## config.mk

```make
export PLATFORM = ihp-sg13g2
export DESIGN_NAME = gray_sweep_ctrl
export DESIGN_NICKNAME = d
export VERILOG_FILES = /design/src/rtl/gray_sweep_ctrl.sv
export SDC_FILE = /design/constraint.sdc
export NUM_CORES = 1
export LEC_CHECK = 0
export BUFFER_PORTS_ARGS = -buffer_cell sg13g2_buf_4
export CORE_MARGIN = 20
export CORE_UTILIZATION = 45
export CTS_CLUSTER_SIZE = 5
export DETAILED_ROUTE_END_ITERATION = 10
export PLACE_DENSITY = 0.68
export RECOVER_POWER = 50
export SYNTH_ARGS = -nofsm -noshare
export SYNTH_HDL_FRONTEND = slang
export SYNTH_SLANG_ARGS = --single-unit
```

## constraint.sdc

```tcl
create_clock -name clk -period 1.25 [get_ports clk]
set_input_delay 0 -clock clk [delete_from_list [all_inputs] [get_ports clk]]
set_output_delay 0 -clock clk [all_outputs]
set_load 0.005 [all_outputs]
```

## src/rtl/gray_sweep_ctrl.sv

```systemverilog
// gray_sweep_ctrl: sweeps a binary code range (lo..hi, up or down, modulo
// 2^WIDTH), holds each code for HOLD cycles and presents the binary code with
// its Gray equivalent. Drives and self-checks the binary-to-Gray datapath.
// Optional macro GRAY_CHECK_EN adds a sticky single-bit-step checker on err;
// without it err is tied low.
module gray_sweep_ctrl #(
  parameter int WIDTH = 4,
  parameter int HOLD  = 20
) (
  input  logic             clk,
  input  logic             rst,
  input  logic             start,
  input  logic             up,
  input  logic [WIDTH-1:0] lo,
  input  logic [WIDTH-1:0] hi,
  input  logic             abort,
  output logic [WIDTH-1:0] bin_out,
  output logic [WIDTH-1:0] gray_out,
  output logic             valid,
  output logic             busy,
  output logic             done,
  output logic [WIDTH:0]   code_cnt,
  output logic             err
);

  // Hold counter needs at least one bit even when HOLD is 1.
  localparam int              HW        = (HOLD > 1) ? $clog2(HOLD) : 1;
  localparam logic [HW-1:0]   HOLD_LAST = HW'(HOLD - 1);

  typedef enum logic [1:0] {
    ST_IDLE,
    ST_HOLD,
    ST_STEP,
    ST_DONE
  } state_t;

  state_t             r_state, w_nextState;
  logic [HW-1:0]      r_holdCnt, w_nextHoldCnt;
  logic               r_up, w_nextUp;
  logic [WIDTH-1:0]   r_end, w_nextEnd;
  logic [WIDTH-1:0]   r_bin, w_nextBin;
  logic [WIDTH-1:0]   r_gray, w_nextGray;
  logic               r_valid, w_nextValid;
  logic               r_done, w_nextDone;
  logic [WIDTH:0]     r_cnt, w_nextCnt;

  logic [WIDTH-1:0]   w_startCode;
  logic [WIDTH-1:0]   w_stepBin;
  logic [WIDTH-1:0]   w_stepGray;

  function automatic logic [WIDTH-1:0] toGray(input logic [WIDTH-1:0] b);
    return b ^ (b >> 1);
  endfunction

  // The first code of a sweep depends on direction; the next code wraps
  // naturally through the WIDTH-bit adder.
  assign w_startCode = up ? lo : hi;
  assign w_stepBin   = r_up ? (r_bin + 1'b1) : (r_bin - 1'b1);
  assign w_stepGray  = toGray(w_stepBin);

  // Next-state and next-output decode for the sweep sequencer
  always_comb begin
    w_nextState   = r_state;
    w_nextHoldCnt = r_holdCnt;
    w_nextUp      = r_up;
    w_nextEnd     = r_end;
    w_nextBin     = r_bin;
    w_nextGray    = r_gray;
    w_nextValid   = 1'b0;
    w_nextDone    = 1'b0;
    w_nextCnt     = r_cnt;

    case (r_state)
      ST_IDLE: begin
        if (start) begin
          w_nextUp      = up;
          w_nextEnd     = up ? hi : lo;
          w_nextBin     = w_startCode;
          w_nextGray    = toGray(w_startCode);
          w_nextValid   = 1'b1;
          w_nextCnt     = (WIDTH+1)'(1);
          w_nextHoldCnt = '0;
          w_nextState   = ST_HOLD;
        end
      end
      ST_HOLD: begin
        if (abort) begin
          w_nextState = ST_IDLE;
        end else if (r_holdCnt == HOLD_LAST) begin
          w_nextHoldCnt = '0;
          if (r_bin == r_end) begin
            w_nextDone  = 1'b1;
            w_nextState = ST_DONE;
          end else begin
            w_nextState = ST_STEP;
          end
        end else begin
          w_nextHoldCnt = r_holdCnt + 1'b1;
        end
      end
      ST_STEP: begin
        if (abort) begin
          w_nextState = ST_IDLE;
        end else begin
          w_nextBin   = w_stepBin;
          w_nextGray  = w_stepGray;
          w_nextValid = 1'b1;
          w_nextCnt   = r_cnt + 1'b1;
          w_nextState = ST_HOLD;
        end
      end
      ST_DONE: begin
        w_nextState = ST_IDLE;
      end
      default: begin
        w_nextState = ST_IDLE;
      end
    endcase
  end

  // State and output registers with synchronous reset
  always_ff @(posedge clk) begin
    if (rst) begin
      r_state   <= ST_IDLE;
      r_holdCnt <= '0;
      r_up      <= 1'b0;
      r_end     <= '0;
      r_bin     <= '0;
      r_gray    <= '0;
      r_valid   <= 1'b0;
      r_done    <= 1'b0;
      r_cnt     <= '0;
    end else begin
      r_state   <= w_nextState;
      r_holdCnt <= w_nextHoldCnt;
      r_up      <= w_nextUp;
      r_end     <= w_nextEnd;
      r_bin     <= w_nextBin;
      r_gray    <= w_nextGray;
      r_valid   <= w_nextValid;
      r_done    <= w_nextDone;
      r_cnt     <= w_nextCnt;
    end
  end

`ifdef GRAY_CHECK_EN
  logic [WIDTH-1:0] w_grayDelta;
  logic             w_grayBad;
  logic             r_err;

  // A legal Gray step changes exactly one bit: delta non-zero and a power of two.
  assign w_grayDelta = w_stepGray ^ r_gray;
  assign w_grayBad   = (w_grayDelta == '0) ||
                       ((w_grayDelta & (w_grayDelta - 1'b1)) != '0);

  // Sticky adjacency flag: cleared by an accepted start, set by a bad step
  always_ff @(posedge clk) begin
    if (rst) begin
      r_err <= 1'b0;
    end else if ((r_state == ST_IDLE) && start) begin
      r_err <= 1'b0;
    end else if ((r_state == ST_STEP) && !abort && w_grayBad) begin
      r_err <= 1'b1;
    end
  end

  assign err = r_err;
`else
  assign err = 1'b0;
`endif

  assign bin_out  = r_bin;
  assign gray_out = r_gray;
  assign valid    = r_valid;
  assign done     = r_done;
  assign code_cnt = r_cnt;
  assign busy     = (r_state == ST_HOLD) || (r_state == ST_STEP);

endmodule

```

* Word-level counts from Yosys, hierarchy flattened
Index checks and enable logic that the tools add are counted.
** Cells by class
- $add $sub $neg :: 4
- Eq/ne operators :: 9
- Multiplexer cells :: 26
- Bitwise gates (word level) :: 4
- Reductions and logical operators :: 9
** Operators with widths (number)
- $mux W4 :: 7
- $mux W5 :: 5
- $pmux W5 S2 :: 2
- $pmux W4 S2 :: 2
- $add A5 B1 Y5 const B :: 2
- $pmux W2 S4 :: 1
- $xor A4 B3 Y4 :: 2
- $mux W2 :: 3
- $ne A2 B2 Y1 const B :: 3
- $reduce_and A3 Y1 :: 2
- $eq A5 B5 Y1 const B :: 1
- $mux W1 :: 5
- $add A4 B1 Y4 const B :: 1
- $eq A2 B2 Y1 const B :: 2
- $eq A4 B4 Y1 :: 1
- $reduce_and A2 Y1 :: 2
- $reduce_bool A2 Y1 :: 2
- $reduce_or A4 Y1 :: 1
- $sub A4 B1 Y4 const B :: 1
- $ne A3 B3 Y1 const B :: 1
- $eq A2 B1 Y1 const B :: 1
- $logic_not A2 Y1 :: 1
- $not A1 Y1 :: 2
- $pmux W1 S2 :: 1
- $logic_or A1 B1 Y1 :: 1
** Word-level totals
- Register bits after elaboration :: 27
- Bits of input ports :: 13
- Output and inout bits :: 17
- Word-level logic and storage cells :: 61

* Longest topological paths before layout
Gate-level depths: netlist of run 1.
- Depth after elaboration :: 5
- Depth in mapped cells :: 7
- Mapped depth without buffers :: 5

* Worst setup path before layout of run 1
Ideal clock, no wire load.
- Path type :: reg2reg
- From :: reg r_state[1]
- To :: reg r_state[0]
- Setup time :: 0.138 ns
- Data arrival time :: 0.857 ns
- Data required time :: 1.112 ns
- Slack :: 0.255 ns
- Stages on the path, launching flop included :: 7
- Path buffers :: 1
- Period minus slack after synthesis :: 0.995 ns
- Path through :: dfrbpq_1 -> buf_16 -> nand2b_2 -> or2_2 -> nor3_2 -> nand3_1 -> a221oi_1
** Between the ends
- Cells in the longest elaborated chain, start to end :: 3
- Elaborated cells between the ends (all ways) :: 8
- Those cells by class :: eq/ne (5); mux (1); reduce/logical (2)
** Ends and longest elaborated chain
- start: declaration :: RTL line 37 : state_t r_state, w_nextState;
- start signal: assignment :: RTL line 134 : r_state <= w_nextState;
- $eq A2 B1 Y1 or $logic_not A2 Y1 (tied branches) :: RTL line 73 : case (r_state)
- $ne A3 B3 Y1 (no line) or $ne A2 B2 Y1 (tied branches)
- $reduce_and A2 Y1 (no line)
Parallel ways exist; a longest one is shown, timed or not.
A chain may end at the register's enable or synchronous reset.

* Worst setup path after layout of run 1
- From :: reg r_state[0]
- To :: reg r_state[0]
The elaborated chain is that of the path after synthesis.

==> summary.txt, run 1 <==
Setup path
  – Kind of critical path: register to register
  – Critical path peak fanout: 6
  – Critical path's top delay family: simple AND/OR/NAND/NOR gates
  – CP Data Required Time: between 1 and 1.5 ns
  – Startpoint types: register
  – WP buf/inv: 0
  – Arrival time of the worst setup path: between 1 and 1.5 ns
  – Slowest cell on the critical path: dfrbpq_1
  – Crit-path max cell delay: between 0.2 and 0.3 ns
  – Crit-path cells: nand2b_2 -> or2_2 -> nor3_2 -> nand3_1 -> a221oi_1
  – CP Capture Type: register

Place
  – Final GP Congestion: approximately 0.5
  – Post-DP HPWL: just under 4000 um
  – I/O Buffers: 28
  – Post-Place Worst Slack: 0.1854 ns

Clock network
  – CTS tree: done
  – Sink Count: 26
  – Clock-pin slew on the worst setup and hold paths: around 0.05 ns
  – Worst-Skew Late Latency: ~0.20 ns
  – Post-CTS setup repair buffer count: 0
  – Root buffer cell: buf_4
  – Bufs on Longest Clock Path: 2
  – Cts repair resizes: 0
  – CTS H-tree depth: 2
  – TritonCTS buffer count: 5

Routing
  – DR WL Metal3: ~2400 um
  – # DRC: 0
  – Post-DRT Antenna Nets: 0
  – Final wirelength: 4967 um
  – Metal4 wire len: 76 um
  – Via count: 1373
  – DRT Pass-1 Iters: 4
  – Average wire per standard cell: approximately 20 um
  – Via density: ~5.4
  – Metal2 Wirelength: between 2000 and 3000 um
  – Drt initial violations: 66

Logic synthesis
  – Seq/Total Area, Yosys: 0.4247
  – Post-Synthesis Cells: a little under 200
  – Synth Cell Area: approximately 3000 um2
  – Seq cells post-synth: 26
  – Yosys cell types: 35
  – Syn avg cell area: approximately 16 um2
  – Largest cells by area after synthesis: dfrbpq_1 42%, nor2_1 5.8%, a21oi_1 5.7%
  – Main synth FF type: dfrbpq_1
  – Top-area cell type share of the netlist area: 0.4247
  – Yosys top cell by area: dfrbpq_1
  – YS warnings: 1

Power and ir drop
  – Peak supply drop: 6160 uV
  – Pint: roughly 1.4 mW
  – Switching Share: 0.1836
  – Total power: between 1.5 and 2 mW
  – LEAKAGE: between 150 and 200 nW
  – Clock Power Share: 0.194
  – PwrDens: 490.7 nW/um2
  – P_sw: ~320 uW
  – Combinational share of power: 0.131
  – Reg power frac: 0.675

Job
  – Max cap viols: 0

Die
  – Starting Density: 0.4891
  – Die W: between 100 and 150 um
  – Chip Height: between 100 and 150 um
  – Core ar.: just over 6000 um2
  – Ports: 30
  – Std-Cell Rows: 20
  – Tapcells inserted: 0
  – Die ar.: approximately 15000 um2

GRT
  – Antenna violations before repair: 0
  – Global Route Usage Sum: 0.04877
  – Vias in the first global route: roughly 1400
  – Total gr overflow: 0
  – Largest net degree at the start of global routing: 9
  – First-pass GRT wire length: roughly 8000 um

Timing
  – RSZ-0062 raised after global routing: no
  – Setup total negative slack: 0 ns
  – Final number of max-transition violations: 0
  – Fin Hold WS: ~0.010 ns
  – Tcrit/Tclk final: 0.8580
  – Final Setup Violations: 0
  – Slew HR: 0.8845
  – Worst Skew: ~0.0033 ns
  – Tmin final: around 1.1 ns
  – Fin. Hold Viols: 0
  – Max-fanout violation count: 0
  – FMAX: 0.9324 GHz
  – Final WS setup: between 0.15 and 0.2 ns
  – Slew @ Worst Pin: ~0.29 ns

Hold path
  – HP Class: primary input to register

Final layout
  – Fin util: 0.5828
  – Share of post-route cells with drive strength above 1: 0.1071
  – Nets: 265
  – Antenna diodes: 0
  – Area Growth Syn to Fin: 19.18%

Run status
  – Outcome: finished clean
cells in the final DEF, fill, tap and decap left out, types with 7 or more instances in the layout:
cell and instances:
nand2b_1 9, tiehi 26, a21oi_1 20, buf_4 18, nor3_1 7, dfrbpq_1 26
buf_1 12, nand2_1 11, xor2_1 10, nand3_1 7, o21ai_1 13, inv_1 8
nor2_1 24, dlygate4sd2_1 15
state kept, by name, indices dropped and copies added, names as in the netlist:
| register | count |
|---|---|
| r_up | 1 |
| done | 1 |
| r_holdCnt | 5 |
| bin_out | 4 |
| gray_out | 3 |
| r_end | 4 |
| valid | 1 |
| code_cnt | 5 |
| r_state | 2 |
power by group through the flow:
stage          clock network, mW  registers (mW)  logic [mW]
2_1_floorplan                  0            1.19       0.165
3_3_place_gp                   0            1.20       0.234
3_5_place_dp                   0            1.20       0.234
4_1_cts                    0.351            1.19       0.237
5_1_grt                    0.379            1.19       0.258
6_report                   0.340            1.18       0.230
logic make-up after synthesis:
family / after synthesis / share of synthesized area
other cells: 2 / 0.004840
buf+inv: 20 / 0.07563
xor+xnor: 16 / 0.07744
flops: 26 / 0.4247
simple gates: 77 / 0.2257
mux: 6 / 0.03691
compound gates: 46 / 0.1548
layout make-up:
type,count,area (um2)
tie,27,196.0
inverter,6,32.66
multi-input combinational,145,1479
fill,360,2558
clock inverter,2,10.89
sequential,26,1274
timing repair buffer,41,509.8
clock buffer,5,72.58
through the flow:
stage                     cell area [um2]  instances
after floorplan                      3181        218
after global placement               3480        244
after detailed placement             3480        244
after CTS                            3580        252
after global routing                 3574        252
final                                3574        252
worst reg2reg max path, delay by kind of cell (launching register included):
kind | cells | stage delay [ns]
and+or+nand+nor | 4 | 0.52
AOI/OAI and AO/OA | 1 | 0.16
DFF | 1 | 0.25
routing by layer:
layer   vias up  global-route usage  part of all wire
Metal2      582              0.1185              0.51
Metal4        4                   0             0.015
Metal5        -                   0            0.0040
Metal3       29             0.08095              0.47
Metal1      758                   -                 -
final timing paths:
kind                             startpoint          end  slack [ns]  depth (start not counted)
worst max-delay path             r_state[0]   r_state[0]        0.18                          5
worst max register to register   r_state[0]   r_state[0]        0.18                          5
worst min-delay path                  start         r_up        0.01                          3
worst min register to register  gray_out[0]  gray_out[0]        0.30                          2
Yosys cell counts, drive strengths merged (3+ instances only):
master  instances
or3             3
a21oi          21
xor2           10
o21ai          13
buf            14
a21o            4
a22oi           6
xnor2           6
nand3           7
dfrbpq         26
nor2           24
nor3            8
nand2b         11
nor2b           6
inv             6
mux2            6
nand2          12
timing repair:
action                                 4_1_cts  5_1_grt
endpoints found under the hold margin        2        0
setup endpoints to repair                    0        0
hold buffers                                 1        0
No activity file was read; power rests on OpenSTA's default activity.
==> run 2: changes to the inputs <==
--- a/config.mk
+++ b/config.mk
@@ -8,6 +8,7 @@
 export BUFFER_PORTS_ARGS = -buffer_cell sg13g2_buf_4
 export CORE_MARGIN = 20
 export CORE_UTILIZATION = 45
+export CTS_CLUSTER_DIAMETER = 120
 export CTS_CLUSTER_SIZE = 5
 export DETAILED_ROUTE_END_ITERATION = 10
 export PLACE_DENSITY = 0.68
==> constraint.sdc (replaced) <==
create_clock -name clk -period 1.1 [get_ports clk]
set_input_delay 0.11 -clock clk [delete_from_list [all_inputs] [get_ports clk]]
set_output_delay 0.11 -clock clk [all_outputs]
set_load 0.005 [all_outputs]
==> summary.txt, run 2 (synthesis gave the netlist of run 1 again) <==
Run status
  – Outcome: finished clean

Clock network
  – Clock-pin slew on the worst setup and hold paths: 0.05 ns (about the same)
  – Sink Count: 26 (unchanged)
  – Worst-Skew Late Latency: 0.19 ns (about the same)
  – CTS tree: done
  – TritonCTS buffer count: 5 (unchanged)
  – Bufs on Longest Clock Path: 2 (unchanged)
  – CTS H-tree depth: 2 (unchanged)
  – Root buffer cell: buf_4

Timing
  – Fin Hold WS: 0.07893 ns (+0.06882 ns)
  – Max-fanout violation count: 0 (unchanged)
  – Tmin final: 1.026 ns (-0.04682 ns)
  – FMAX: 0.9750 GHz (+4.6%)
  – Slew HR: 0.9202 (+0.03575)
  – Tcrit/Tclk final: 0.9324 (+0.07443)
  – Slew @ Worst Pin: 0.2000 ns (-0.08964 ns)
  – Worst Skew: 0.001300 ns (-0.001960 ns)
  – Final Setup Violations: 0 (unchanged)
  – Fin. Hold Viols: 0 (unchanged)
  – Final number of max-transition violations: 0 (unchanged)

GRT
  – Total gr overflow: 0 (unchanged)
  – Antenna violations before repair: 0 (unchanged)
  – Largest net degree at the start of global routing: 9 (unchanged)
  – First-pass GRT wire length: 8359 um (+5.7%)
  – Vias in the first global route: 1466 (+4.3%)
  – Global Route Usage Sum: 0.05189 (+0.003115)

Die
  – Starting Density: 0.4891 (unchanged)
  – Die ar.: 14800 um2 (unchanged)
  – Tapcells inserted: 0 (unchanged)
  – Chip Height: 121.6 um (unchanged)
  – Ports: 30 (unchanged)
  – Std-Cell Rows: 20 (unchanged)
  – Die W: 121.6 um (unchanged)
  – Core ar.: 6133 um2 (unchanged)

Routing
  – Post-DRT Antenna Nets: 0 (unchanged)
  – Drt initial violations: 49 (-26%)
  – # DRC: 0 (unchanged)
  – Final wirelength: 5236 um (+5.4%)
  – DRT Pass-1 Iters: 4 (unchanged)
  – Via count: 1403 (+2.2%)
  – Average wire per standard cell: 19.98 um (+1.4%)
  – Via density: 5.355 (-1.7%)

Setup path
  – Kind of critical path: register to register
  – Critical path peak fanout: 8 (+2)
  – R2R setup slack: 0.07 ns (-0.10 ns)
  – Crit-path max cell delay: 0.23 ns (-0.02 ns)
  – Stages on the worst setup path: 5 (unchanged)
  – Arrival time of the worst setup path: 1.10 ns (-0.02 ns)
  – CP Data Required Time: 1.17 ns (-0.13 ns)
  – R2r endpoint: gray_out[2]
  – CP startpoint: r_state[1]
  – R2R depth: 5 (unchanged)
  – WP buf/inv: 0 (unchanged)
  – Slowest cell on the critical path: a21o_1
  – CP Capture Type: register
  – Critical R2R Launch: r_state[1]
  – Critical Path End: gray_out[2]
  – Critical path's top delay family: simple AND/OR/NAND/NOR gates
  – Startpoint types: register
  – Crit-path cells: nand2b_2 -> a21o_1 -> nor3_1 -> a22oi_1 -> nand2_1

Final layout
  – Most frequent cells in the layout: 26 x tiehi, 25 x dfrbpq_1, 24 x nor2_1
  – Share of post-route cells with drive strength above 1: 0.1221 (+0.01499)
  – Commonest non-fill, non-tap cell in the layout: tiehi
  – Antenna diodes: 0 (unchanged)
  – Seq. cell area: 1276 um2 (+0.14%)
  – Fill cell count: 349 (-3.1%)
  – Area Growth Syn to Fin: 21.96%
  – Fin util: 0.5965 (+0.01361)
  – Nets: 275 (+3.8%)
  – Multi-input logic area: 1491 um2 (+0.86%)

Power and ir drop
  – Combinational share of power: 0.136 (+0.005)
  – Pint: 1.635 mW (+14%)
  – Reg power frac: 0.680 (+0.005)
  – Clock Power Share: 0.184 (-0.010)
  – PwrDens: 543.8 nW/um2 (+11%)
  – P_sw: 353.4 uW (+9.8%)
  – LEAKAGE: 167.3 nW (-1.9%)
  – Peak supply drop: 3389 uV (-45%)
  – Switching Share: 0.1777 (-0.005859)

Place
  – Final GP Congestion: 0.5062 (-0.57%)
  – I/O Buffers: 28 (unchanged)
  – Post-DP HPWL: 4185 um (+6.6%)

Job
  – Max cap viols: 0 (unchanged)

Hold path
  – Hold Crit Depth: 2 (-1)
  – HP Class: primary input to register
-- run 2: what timing repair did --
item	CTS	global route
endpoints found under the hold margin	0	0
setup endpoints to repair	0	6
setup buffers	0	2
hold buffers	0	0
resized for setup	0	3
-- run 2: layout make-up --
class / instances / area share
timing repair buffer: 51 / 0.1582
tie: 27 / 0.05357
inverter: 6 / 0.008929
sequential: 26 / 0.3487
multi-input combinational: 145 / 0.4077
clock inverter: 2 / 0.002976
clock buffer: 5 / 0.01984
-- run 2: routing by layer --
metal   vias up  track usage  part of all wire  wire length, um
Metal5        -            0                 0                0
Metal4        0            0             0.011               57
Metal3       13      0.08592              0.46             2386
Metal2      606       0.1263              0.53             2792
Metal1      784            -                 -                -
-- run 2: power by group through the flow --
stage	logic, mW	clock network, mW	registers [mW]
floorplan	0.188	0	1.36
global placement	0.268	0	1.37
detailed placement	0.271	0	1.37
CTS	0.273	0.382	1.35
global route	0.303	0.419	1.35
finish	0.270	0.367	1.35
-- run 2: how the worst min path moves through the flow --
stage          start  slack, ns    end
2_1_floorplan  start       0.22   r_up
3_3_place_gp     rst       0.28  valid
3_5_place_dp     rst       0.28  valid
4_1_cts          rst       0.07  valid
5_1_grt          rst       0.07  valid
6_report         rst       0.08  valid
-- run 2: stage by stage --
stage | area (um2) | instances | power, mW | setup slack [ns] | TNS, ns
4_1_cts | 3631 | 260 | 2.007 | 0.03641 | 0
6_report | 3658 | 262 | 1.989 | 0.07437 | 0
2_1_floorplan | 3181 | 218 | 1.545 | 0.1047 | 0
5_1_grt | 3658 | 262 | 2.076 | -0.0002245 | -0.0002245
3_5_place_dp | 3547 | 253 | 1.641 | 0.05153 | 0
3_3_place_gp | 3547 | 253 | 1.637 | 0.09532 | 0
==> run 3: changes to the inputs <==
--- a/config.mk
+++ b/config.mk
@@ -8,10 +8,9 @@
 export BUFFER_PORTS_ARGS = -buffer_cell sg13g2_buf_4
 export CORE_MARGIN = 20
 export CORE_UTILIZATION = 45
-export CTS_CLUSTER_DIAMETER = 120
 export CTS_CLUSTER_SIZE = 5
 export DETAILED_ROUTE_END_ITERATION = 10
-export PLACE_DENSITY = 0.68
+export PLACE_DENSITY = 0.71
 export RECOVER_POWER = 50
 export SYNTH_ARGS = -nofsm -noshare
 export SYNTH_HDL_FRONTEND = slang
==> summary.txt, run 3 (synthesis gave the netlist of run 1 again) <==
Die
  – Ports: 30 (unchanged)
  – Chip Height: 121.6 um (unchanged)
  – Die ar.: 14800 um2 (unchanged)
  – Core ar.: 6133 um2 (unchanged)
  – Tapcells inserted: 0 (unchanged)
  – Std-Cell Rows: 20 (unchanged)
  – Die W: 121.6 um (unchanged)
  – Starting Density: 0.4891 (unchanged)

Power and ir drop
  – Combinational share of power: 0.136 (about the same)
  – Pint: 1.635 mW (about the same)
  – Peak supply drop: 10290 uV (+200%)
  – P_sw: 364.7 uW (+3.2%)
  – LEAKAGE: 171.2 nW (+2.3%)
  – Clock Power Share: 0.190 (+0.006)
  – Switching Share: 0.1824 (+0.004693)
  – Reg power frac: 0.675 (-0.005)
  – PwrDens: 546.6 nW/um2 (+0.53%)

Routing
  – Final wirelength: 5253 um (+0.32%)
  – # DRC: 0 (unchanged)
  – Average wire per standard cell: 20.20 um (+1.1%)
  – DRT Pass-1 Iters: 4 (unchanged)
  – Via count: 1432 (+2.1%)
  – Drt initial violations: 80 (+63%)
  – Via density: 5.508 (+2.9%)
  – Post-DRT Antenna Nets: 0 (unchanged)

GRT
  – Total gr overflow: 0 (unchanged)
  – Antenna violations before repair: 0 (unchanged)
  – Largest net degree at the start of global routing: 9 (unchanged)
  – Most Crowded Layer GR: Metal2
  – Metal2 usage: 0.1260 (-0.0003264)
  – First-pass GRT wire length: 8409 um (+0.60%)
  – Global Route Usage Sum: 0.05167 (-0.0002124)
  – Metal3 Track Usage GR: 0.08542 (-0.0004966)
  – Vias in the first global route: 1447 (-1.3%)
  – Metal4 usage: 0 (unchanged)

Setup path
  – Crit-path cells: nand2b_2 -> a21oi_2 -> buf_1 -> buf_4 -> o21ai_1 -> a22oi_1 -> nor2_1
  – Slowest cell on the critical path: dfrbpq_1
  – CP Capture Type: register
  – WP buf/inv: 2 (+2)
  – R2R setup slack: 0.07 ns (about the same)
  – Crit-path max cell delay: 0.23 ns (about the same)
  – Kind of critical path: register to register
  – Critical R2R Launch: r_state[1]
  – Startpoint types: register
  – Critical path peak fanout: 7 (-1)
  – CP startpoint: r_state[1]
  – Arrival time of the worst setup path: 1.11 ns (about the same)
  – CP Data Required Time: 1.18 ns (about the same)
  – Critical path's top delay family: buffers and inverters

Place
  – Post-DP HPWL: 4089 um (-2.3%)
  – I/O Buffers: 28 (unchanged)
  – Final GP Congestion: 0.5077 (+0.30%)

Clock network
  – CTS tree: done
  – Clock-pin slew on the worst setup and hold paths: 0.05 ns (about the same)
  – Bufs on Longest Clock Path: 2 (unchanged)
  – Worst-Skew Late Latency: 0.20 ns (about the same)
  – TritonCTS buffer count: 5 (unchanged)
  – CTS H-tree depth: 2 (unchanged)
  – Sink Count: 26 (unchanged)
  – Root buffer cell: buf_4

Timing
  – Final Setup Violations: 0 (unchanged)
  – Slew @ Worst Pin: 0.1970 ns (-0.003020 ns)
  – Fin. Hold Viols: 0 (unchanged)
  – Slew HR: 0.9214 (+0.001205)
  – FMAX: 0.9727 GHz (-0.24%)
  – Tmin final: 1.028 ns (+0.002420 ns)
  – Final number of max-transition violations: 0 (unchanged)
  – Tcrit/Tclk final: 0.9346 (+0.002200)
  – Worst Skew: 0.006567 ns (+0.005267 ns)
  – Max-fanout violation count: 0 (unchanged)
  – RSZ-0062 raised after global routing: no
  – Setup total negative slack: 0 ns (unchanged)

Run status
  – Outcome: finished clean

Final layout
  – Share of post-route cells with drive strength above 1: 0.1308 (+0.008632)
  – Most frequent cells in the layout: 26 x dfrbpq_1, 26 x tiehi, 23 x nor2_1
  – Fin util: 0.5965 (unchanged)
  – Nets: 273 (-0.73%)
  – Area Growth Syn to Fin: 21.96% (unchanged)
  – Fill cell count: 339 (-2.9%)
  – Antenna diodes: 0 (unchanged)

Hold path
  – HP Class: primary input to register
  – Hold wc startpoint: rst

Job
  – Max cap viols: 0 (unchanged)
## run 3: layout make-up
cell class	instances	area [um2]	area share
repair buffers	49	575.2	0.1572
inverters	6	32.66	0.008929
clock buffers	5	72.58	0.01984
tie cells	27	196.0	0.05357
clock inverters	2	10.89	0.002976
multi-input cells	145	1497	0.4092
flip-flops and latches	26	1274	0.3482
## run 3: layer usage
| layer | share of wire | up-vias | wire, um |
|---|---|---|---|
| Metal2 | 0.53 | 636 | 2808 |
| Metal1 | - | 778 | - |
| Metal5 | 0 | - | 0 |
| Metal3 | 0.46 | 18 | 2396 |
| Metal4 | 0.0091 | 0 | 48 |
## run 3: final timing paths
path / cells past startpoint / end
setup / recovery: 7 / bin_out[1]
hold / removal: 2 / valid
setup reg to reg: 7 / bin_out[1]
hold reg to reg: 2 / gray_out[1]
## run 3: stage by stage
stage	instance area, um2	hold slack [ns]	setup slack (ns)	std cells	power (mW)
2_1_floorplan	3181	0.2212	0.1047	218	1.545
3_3_place_gp	3542	0.2789	0.08277	251	1.638
3_5_place_dp	3542	0.2795	0.06926	251	1.641
4_1_cts	3640	0.06927	0.06739	260	2.013
5_1_grt	3658	0.08055	0.006114	260	2.073
6_report	3658	0.08449	0.07195	260	1.999
## run 3: power by group through the flow
stage / Clock [mW] / Sequential, mW / Combinational (mW)
5_1_grt: 0.417 / 1.35 / 0.304
3_5_place_dp: 0 / 1.37 / 0.272
3_3_place_gp: 0 / 1.37 / 0.270
4_1_cts: 0.388 / 1.35 / 0.274
2_1_floorplan: 0 / 1.36 / 0.188
6_report: 0.380 / 1.35 / 0.271
## run 3: timing repair
| item | in CTS | in global routing |
|---|---|---|
| gates resized for setup | 0 | 4 |
| setup buffers | 2 | 0 |
| hold buffers | 0 | 0 |
| setup endpoints to repair | 1 | 5 |
